**src/rtl/eth_pkg.sv**
```systemverilog
// Shared Ethernet receive constants: framing bytes, CRC-32 parameters and
// framer state encodings.
package eth_pkg;

  localparam logic [7:0]  PREAMBLE_BYTE = 8'h55;
  localparam logic [7:0]  SFD_BYTE      = 8'hD5;

  localparam logic [31:0] CRC32_POLY    = 32'hEDB88320;
  localparam logic [31:0] CRC32_INIT    = 32'hFFFFFFFF;
  localparam logic [31:0] CRC32_RESIDUE = 32'hDEBB20E3;

  localparam logic [2:0]  ST_WAIT_IDLE  = 3'd0;
  localparam logic [2:0]  ST_IDLE       = 3'd1;
  localparam logic [2:0]  ST_PREAMBLE   = 3'd2;
  localparam logic [2:0]  ST_DATA       = 3'd3;
  localparam logic [2:0]  ST_DROP       = 3'd4;

endpackage

```
**src/rtl/crc32_d8.sv**
```systemverilog
// Combinational byte-wise reflected CRC-32 step, LSB of data first.
module crc32_d8
  import eth_pkg::*;
(
  input  logic [31:0] crc_in,
  input  logic [7:0]  data,
  output logic [31:0] crc_out
);

  logic [31:0] c;

  always_comb begin
    c = crc_in;
    for (int i = 0; i < 8; i++)
      c = (c[0] ^ data[i]) ? ((c >> 1) ^ CRC32_POLY) : (c >> 1);
    crc_out = c;
  end

endmodule

```
**src/rtl/gmii_rx_framer.sv**
```systemverilog
// GMII receive framer: strips preamble/SFD, checks FCS and length, and
// streams payload bytes with a fixed 5-cycle latency.
module gmii_rx_framer
  import eth_pkg::*;
#(
  parameter int MIN_LEN = 64,
  parameter int MAX_LEN = 1522
) (
  input  logic        eth_clocks_rx,
  input  logic        eth_rst_n,
  input  logic        eth_rx_dv,
  input  logic        eth_rx_er,
  input  logic [7:0]  eth_rx_data,
  output logic        source_valid,
  output logic [7:0]  source_data,
  output logic        source_first,
  output logic        source_last,
  output logic        source_error,
  output logic [10:0] frame_len,
  output logic [15:0] stat_good,
  output logic [15:0] stat_bad
);

  localparam logic [10:0] MIN_L   = 11'(MIN_LEN);
  localparam logic [10:0] MAX_L   = 11'(MAX_LEN);
  localparam logic [10:0] CNT_MAX = 11'h7FF;
  localparam logic [10:0] DLY_N   = 11'd5;

  logic [2:0]       state;
  logic [4:0][7:0]  dly;
  logic [10:0]      cnt;
  logic [31:0]      crc, crc_nxt;
  logic             rx_er_q;
  logic             frame_bad;
  logic             emit;

  crc32_d8 u_crc (
    .crc_in  (crc),
    .data    (eth_rx_data),
    .crc_out (crc_nxt)
  );

  // Register holds the pre-edge CRC over every byte including FCS, so a good
  // frame leaves the fixed residue behind.
  assign frame_bad = (crc != CRC32_RESIDUE) | rx_er_q | (cnt < MIN_L) | (cnt > MAX_L);
  assign emit      = (cnt >= DLY_N);

  always_ff @(posedge eth_clocks_rx or negedge eth_rst_n) begin
    if (!eth_rst_n) begin
      state        <= ST_WAIT_IDLE;
      dly          <= '0;
      cnt          <= '0;
      crc          <= '0;
      rx_er_q      <= 1'b0;
      source_valid <= 1'b0;
      source_data  <= '0;
      source_first <= 1'b0;
      source_last  <= 1'b0;
      source_error <= 1'b0;
      frame_len    <= '0;
      stat_good    <= '0;
      stat_bad     <= '0;
    end else begin
      source_valid <= 1'b0;
      source_first <= 1'b0;
      source_last  <= 1'b0;
      source_error <= 1'b0;
      case (state)
        ST_WAIT_IDLE: if (!eth_rx_dv) state <= ST_IDLE;
        ST_IDLE, ST_PREAMBLE: begin
          if (!eth_rx_dv)
            state <= ST_IDLE;
          else if (eth_rx_data == PREAMBLE_BYTE)
            state <= ST_PREAMBLE;
          else if (eth_rx_data == SFD_BYTE) begin
            state   <= ST_DATA;
            cnt     <= '0;
            crc     <= CRC32_INIT;
            rx_er_q <= 1'b0;
          end else
            state <= ST_DROP;
        end
        ST_DROP: if (!eth_rx_dv) state <= ST_IDLE;
        ST_DATA: begin
          if (emit) begin
            source_valid <= 1'b1;
            source_data  <= dly[4];
            source_first <= (cnt == DLY_N);
          end
          if (eth_rx_dv) begin
            dly <= {dly[3:0], eth_rx_data};
            crc <= crc_nxt;
            if (cnt != CNT_MAX) cnt <= cnt + 11'd1;
            if (eth_rx_er) rx_er_q <= 1'b1;
          end else begin
            // Frame end: the four bytes still in d0..d3 are the FCS.
            state <= ST_IDLE;
            if (emit) begin
              source_last  <= 1'b1;
              source_error <= frame_bad;
              frame_len    <= cnt - 11'd4;
            end
            if (frame_bad) begin
              if (stat_bad != 16'hFFFF) stat_bad <= stat_bad + 16'd1;
            end else begin
              if (stat_good != 16'hFFFF) stat_good <= stat_good + 16'd1;
            end
          end
        end
        default: state <= ST_WAIT_IDLE;
      endcase
    end
  end

endmodule

```
**config.mk**
```make
export PLATFORM = asap7
export DESIGN_NAME = gmii_rx_framer
export DESIGN_NICKNAME = d
export VERILOG_FILES = /design/src/rtl/eth_pkg.sv /design/src/rtl/crc32_d8.sv /design/src/rtl/gmii_rx_framer.sv
export SDC_FILE = /design/constraint.sdc
export NUM_CORES = 1
export LEC_CHECK = 0
export ABC_CLOCK_PERIOD_IN_PS = 520
export BUFFER_PORTS_ARGS = -buffer_cell BUFx2_ASAP7_75t_R
export CAP_MARGIN = 20
export CELL_PAD_IN_SITES_DETAIL_PLACEMENT = 1
export CELL_PAD_IN_SITES_GLOBAL_PLACEMENT = 1
export CORE_MARGIN = 1.5
export CORE_UTILIZATION = 50
export CORNER = TC
export CTS_CLUSTER_DIAMETER = 10
export CTS_CLUSTER_SIZE = 8
export DETAILED_ROUTE_END_ITERATION = 16
export PLACE_DENSITY = 0.93
export RECOVER_POWER = 25
export SKIP_LAST_GASP = 1
export SLEW_MARGIN = 25
export SYNTH_ARGS = -nofsm -noshare
export SYNTH_HDL_FRONTEND = slang
export SYNTH_SLANG_ARGS = --single-unit
```
**constraint.sdc**
```tcl
# times in ps, capacitances in fF
create_clock -name eth_clocks_rx -period 520 [get_ports eth_clocks_rx]
set_input_delay 52 -clock eth_clocks_rx [delete_from_list [all_inputs] [get_ports eth_clocks_rx]]
set_output_delay 52 -clock eth_clocks_rx [all_outputs]
set_load 1 [all_outputs]
```
==> results.toml, run 1 <==
[final_layout]
fin_util = 0.609
antennaDiodeCount = 0
area_growth_pct = 18.4
finalInstanceArea_um2 = 127
final_layout_size_suffix_gt1_frac = 0.320
fin_cells = 997
nets = 890

[yosys]
async_reset_ff_frac = 1.00
yosys_warnings = 1
ys_ff_latch = 142
syn_area_um2 = 108
netlist_top_cells_area = "DFFASRHQNx1, XNOR2x2, AOI21x1"
synth_cells = 661
yosys.area.top_type = "DFFASRHQNx1"
synth_cell_types = 30
synth_top_area_share = 0.500
ys_seq_area_frac = 0.500
synth_flop_cell = "DFFASRHQNx1"
syn_avg_cell_area_um2 = 0.163

[hold_path]
hp-class = "in2reg"
worstHoldStart = "eth_rx_dv"
hold_depth = 3
min_to = "state[0]"

[die]
die_area_um2 = 312
die_w_um = 17.7
pin_count = 67
core_um2 = 209
start_util = 0.514
die_h_um = 17.7
rows = 53

[status]
outcome = "complete, no violations"

[worst_setup_path]
cpPeakStageDelay_ps = 76
rrSetupSlack_ps = 98
crit_type = "reg2reg"
ff2ff_path_depth = 7
start_kind = "flop"
timing.rr.start = "stat_bad[3]"
crit_top_cell = "OR5x1"
end_kind = "flop"
r2r-end = "stat_bad[5]"
worstPathArrival_ps = 488
critPathMaxFanout = 16
path_cells = "OR5x1 -> OR5x1 -> OR5x1 -> OA211x2 -> NAND2x2 -> OR2x2 -> XNOR2x2"
crit_slowest_cell = "DFFASRHQNx1"
crit_required_ps = 585

[timing]
skew_ps = 6.46
max-slew-margin-rel = 0.419
fmax_ghz = 2.37
finalSetupViolCount = 0
min_period_ps = 422
fin_crit_sh = 0.812
finalHoldViolCount = 0
finalMaxSlewViolations = 0
hold_ws_ps = 6.40
rsz0062_at_grt = "false"
tightest_slew_ps = 186
tns_ps = 0

[clock_network]
clock_path_buffers = 2
clock_latency_ps = 86
cts_buffers = 17
htree_levels = 4
cts_resized = 0
clkTransAtPathRegs_ps = 17
postCtsSetupBuffers = 0
cts_tree = "built"
numClockSinks = 142
root_buffer = "BUFx4"

[placed_design]
finalWeightedCongestion = 0.561
dp.cells = 951
place_area_um2 = 120
hpwl_um = 1420
portBuffers = 66

[routing]
drtAntennaViolNets = 0
wirelength_um = 2110
post-route-drc-count = 0
vias = 6788
wl_per_cell_um = 2.12
drt-pass1-iter-count = 4
viasPerCell = 6.81
drt_first_iter_violations = 218

[power]
power_density_nw_per_um2 = 5150
peakVddDrop_mv = 2.22
power.leakage_nw = 101

[global_routing]
grt_use_total = 0.0818
grt_overflow_total = 0
grt_pass1_vias = 6326
grt_pass1_wl_um = 3370
grt_max_degree = 87

[job]
drv_cap = 0
## cells in the mapped netlist (2+ instances only)
cell type	count
XOR2x2	17
OR3x1	23
OR2x2	6
XNOR2x1	9
OR5x1	8
AO21x1	25
OAI21x1	12
OA211x2	2
AOI21x1	43
XNOR2x2	76
AND2x2	47
DFFASRHQNx1	142
NOR2x1	31
AND3x1	22
AOI22x1	23
INVx1	74
OA21x2	16
AND4x1	6
OR4x1	19
NAND2x1	23
BUFx2	28
## registers in the layout, indices dropped and copies added (netlist names)
name and cells:
state 3, source_error 1, stat_good 16, dly 40
cnt 11, source_last 1, stat_bad 16, rx_er_q 1
source_first 1, crc 32, frame_len 11, source_valid 1
source_data 8
## power breakdown
group          leakage [nW]  total (mW)  internal (mW)  switching [mW]
registers              26.7       0.261          0.255         0.00576
clock network          7.20       0.311          0.160           0.151
logic                  67.2      0.0852         0.0432          0.0420
## what timing repair did
action | CTS | global route
endpoints found under the hold margin | 9 | 15
setup endpoints to repair | 0 | 0
hold buffers | 9 | 3
## critical path: cells and delay by family, from the launching register on
kind	cells	cell delay, ps
DFF	1	76
xor gates and xnor gates	1	23
and+or+nand+nor	5	260
AOI/OAI and AO/OA	1	40
## per-layer routing
metal / GRT usage / share of wire / wire length, um
M2: 0.182 / 0.36 / 765
M3: 0.176 / 0.55 / 1170
M4: 0.0202 / 0.064 / 134
M5: 0.0176 / 0.020 / 42
M6: 0 / 0 / 0
M7: 0 / 0 / 0
## stage by stage
step	setup slack, ps	power (mW)
2_1_floorplan	125	0.334
3_3_place_gp	114	0.348
3_5_place_dp	107	0.349
4_1_cts	101	0.659
5_1_grt	90.6	0.675
6_report	97.9	0.657
## kinds of logic after synthesis
| logic type | count (synthesis) | share of synthesized area |
|---|---|---|
| flip-flops | 142 | 0.500 |
| buffers and inverters | 104 | 0.0523 |
| AND/OR/NAND/NOR | 190 | 0.164 |
| AO/OA/AOI/OAI | 122 | 0.130 |
| other | 1 | 0.000406 |
| XOR/XNOR | 102 | 0.153 |
## layout make-up
class	count	area (um^2)
Fill cell	1389	82.0
Sequential cell	142	53.8
Multi-Input combinational cell	414	48.2
Timing Repair Buffer	87	6.59
Tie cell	142	6.21
Clock buffer	18	3.57
Inverter	74	3.24
Tap cell	106	3.09
Clock inverter	14	2.74
## placed cells by master (no fill, tap or decap), types with 25 or more instances in the layout
cell / count
AND2x2: 47
NOR2x1: 31
BUFx2: 79
AOI21x1: 43
AO21x1: 25
DFFASRHQNx1: 142
TIEHIx1: 142
INVx1: 74
XNOR2x2: 76
## worst max-delay path by stage
| stage | start | to | slack [ps] |
|---|---|---|---|
| CTS | stat_bad[3] | stat_bad[5] | 101 |
| global route | stat_bad[1] | stat_bad[5] | 91 |
| finish | stat_bad[3] | stat_bad[5] | 98 |
| floorplan | stat_bad[3] | stat_bad[12] | 125 |
| detailed placement | stat_bad[3] | stat_bad[14] | 107 |
| global placement | stat_bad[3] | stat_bad[12] | 114 |
Power figures use the tool's default switching activity.
==> run 2: changes to the inputs <==
- ABC_CLOCK_PERIOD_IN_PS: 520 -> 430
- clock period: 520 -> 430 ps (I/O delays scaled with it)
==> run 2 against run 1 <==
Clock power grew 22%. Sequential share of layout area shrank 0.44 points. Wire length grew 3.8%. Sequential cell count is the same. Power grew 22%. Critical path type unchanged. Largest power group unchanged. Highest routed layer unchanged.
==> results.toml, run 2 (same netlist as run 1, synthesis figures left out) <==
[status]
outcome = "complete, no violations"

[die]
die_area_um2 = 312
rows = 53
die_w_um = 17.7
die_h_um = 17.7
start_util = 0.514
core_um2 = 209
pin_count = 67

[final_layout]
multi_input_area_um2 = 48.2
final-seq-area_um2 = 53.8
regMostFlops = "dly"
final_cell_mix = "DFFASRHQNx1, TIEHIx1, BUFx2, XNOR2x2, INVx1"
largestRegisters = "dly: 40 flops, crc: 32 flops"
antennaDiodeCount = 0
fillers = 1399
largest_register_ffs = 40
fin_cells = 1015
nets = 908
area_growth_pct = 19.6
final_layout_size_suffix_gt1_frac = 0.333

[placed_design]
post-place-ws_ps = 28.7
dp.cells = 965
portBuffers = 66
finalWeightedCongestion = 0.562
hpwl_um = 1490

[clock_network]
clkTransAtPathRegs_ps = 17
clock_path_buffers = 2
root_buffer = "BUFx4"
cts_tree = "built"
postCtsSetupBuffers = 0
numClockSinks = 142
cts_buffers = 17
cts_resized = 0
htree_levels = 4
clock_latency_ps = 86
cts_hold_buf = 14

[routing]
drt-pass1-iter-count = 4
m2_length_um = 760
wirelength_um = 2190
m4WireLength_um = 152
drtAntennaViolNets = 0
vias = 6788
wl_per_cell_um = 2.16
m3WireLength_um = 1230
post-route-drc-count = 0
drt_first_iter_violations = 173
viasPerCell = 6.69

[timing]
finalHoldViolCount = 0
hold_ws_ps = 4.21
skew_ps = 6.21
fmax_ghz = 2.44
tightest_slew_ps = 257
fin_crit_sh = 0.952
max-slew-margin-rel = 0.196
finalSetupViolCount = 0
finalMaxSlewViolations = 0
tns_ps = 0
worst_slack_ps = 20.8
rsz0062_at_grt = "false"
min_period_ps = 409

[worst_setup_path]
crit_buf_inv = 0
critPathMaxFanout = 14
crit_type = "reg2reg"
crit_top_cell = "OR4x1"
start_kind = "flop"
crit_family = "simple AND/OR/NAND/NOR gates"
crit_slowest_cell = "OR3x1"
worstPathArrival_ps = 474
crit_required_ps = 495
end_kind = "flop"
path_cells = "OR4x1 -> OR4x1 -> OR5x1 -> OR4x1 -> OR3x1 -> OR4x1 -> XNOR2x2"
cpPeakStageDelay_ps = 68

[power]
pwr-share-seq = 0.393
p_sw_frac = 0.312
power.leakage_nw = 104
power_density_nw_per_um2 = 6200
power.internal_mw = 0.549
p_comb_frac = 0.134
pwr-share-clk = 0.473
peakVddDrop_mv = 2.82
switching_power_mw = 0.249

[global_routing]
grt_pass1_wl_um = 3530
grt_overflow_total = 0
grt_use_total = 0.0859
grt_max_degree = 60
grt_pass1_vias = 6570

[job]
drv_cap = 0

[hold_path]
hp-class = "in2reg"
## run 2: metrics by stage
step | utilization | instance area, um^2 | total power [mW]
2_1_floorplan | - | 114 | 0.404
3_3_place_gp | 0.580 | 121 | 0.422
3_5_place_dp | 0.580 | 121 | 0.423
4_1_cts | 0.614 | 129 | 0.800
5_1_grt | 0.615 | 129 | 0.818
6_report | 0.615 | 129 | 0.798
## run 2: final cells by class
| type | count | area share |
|---|---|---|
| sequential | 142 | 0.418 |
| multi-input combinational | 414 | 0.374 |
| timing repair buffer | 105 | 0.0626 |
| tie | 142 | 0.0482 |
| clock buffer | 17 | 0.0262 |
| inverter | 74 | 0.0251 |
| tap | 106 | 0.0240 |
| clock inverter | 15 | 0.0218 |
## run 2: worst register-to-register path, stage delays in order (launching register included)
cell and delay [ps]:
DFFASRHQNx1 62, OR4x1 42, OR4x1 38, OR5x1 52
OR4x1 43, OR3x1 68, OR4x1 54, XNOR2x2 30
## run 2: final timing paths
check,from,endpoint,slack (ps),cells after the start
min in group asynchronous,eth_rst_n,stat_bad[7],40,4
setup reg to reg,crc[23],stat_good[3],21,7
max in group asynchronous,eth_rst_n,cnt[2],198,5
hold reg to reg,dly[9],dly[9],57,1
hold / removal,eth_rx_data[1],dly[1],4,3
setup / recovery,crc[23],stat_good[3],21,7
## run 2: power by group through the flow
stage	Sequential, mW	Clock (mW)	Combinational [mW]
6_report	0.314	0.378	0.107
5_1_grt	0.314	0.393	0.111
4_1_cts	0.314	0.380	0.105
3_5_place_dp	0.322	0	0.102
3_3_place_gp	0.321	0	0.100
2_1_floorplan	0.319	0	0.0845
## run 2: per-layer routing
| layer | part of all wire | vias to the layer above | GRT usage |
|---|---|---|---|
| M6 | 0 | 0 | 0 |
| M2 | 0.35 | 3870 | 0.183 |
| M7 | 0 | - | 0 |
| M4 | 0.069 | 80 | 0.0201 |
| M3 | 0.56 | 361 | 0.192 |
| M1 | - | 2477 | - |
| M5 | 0.023 | 0 | 0.0200 |
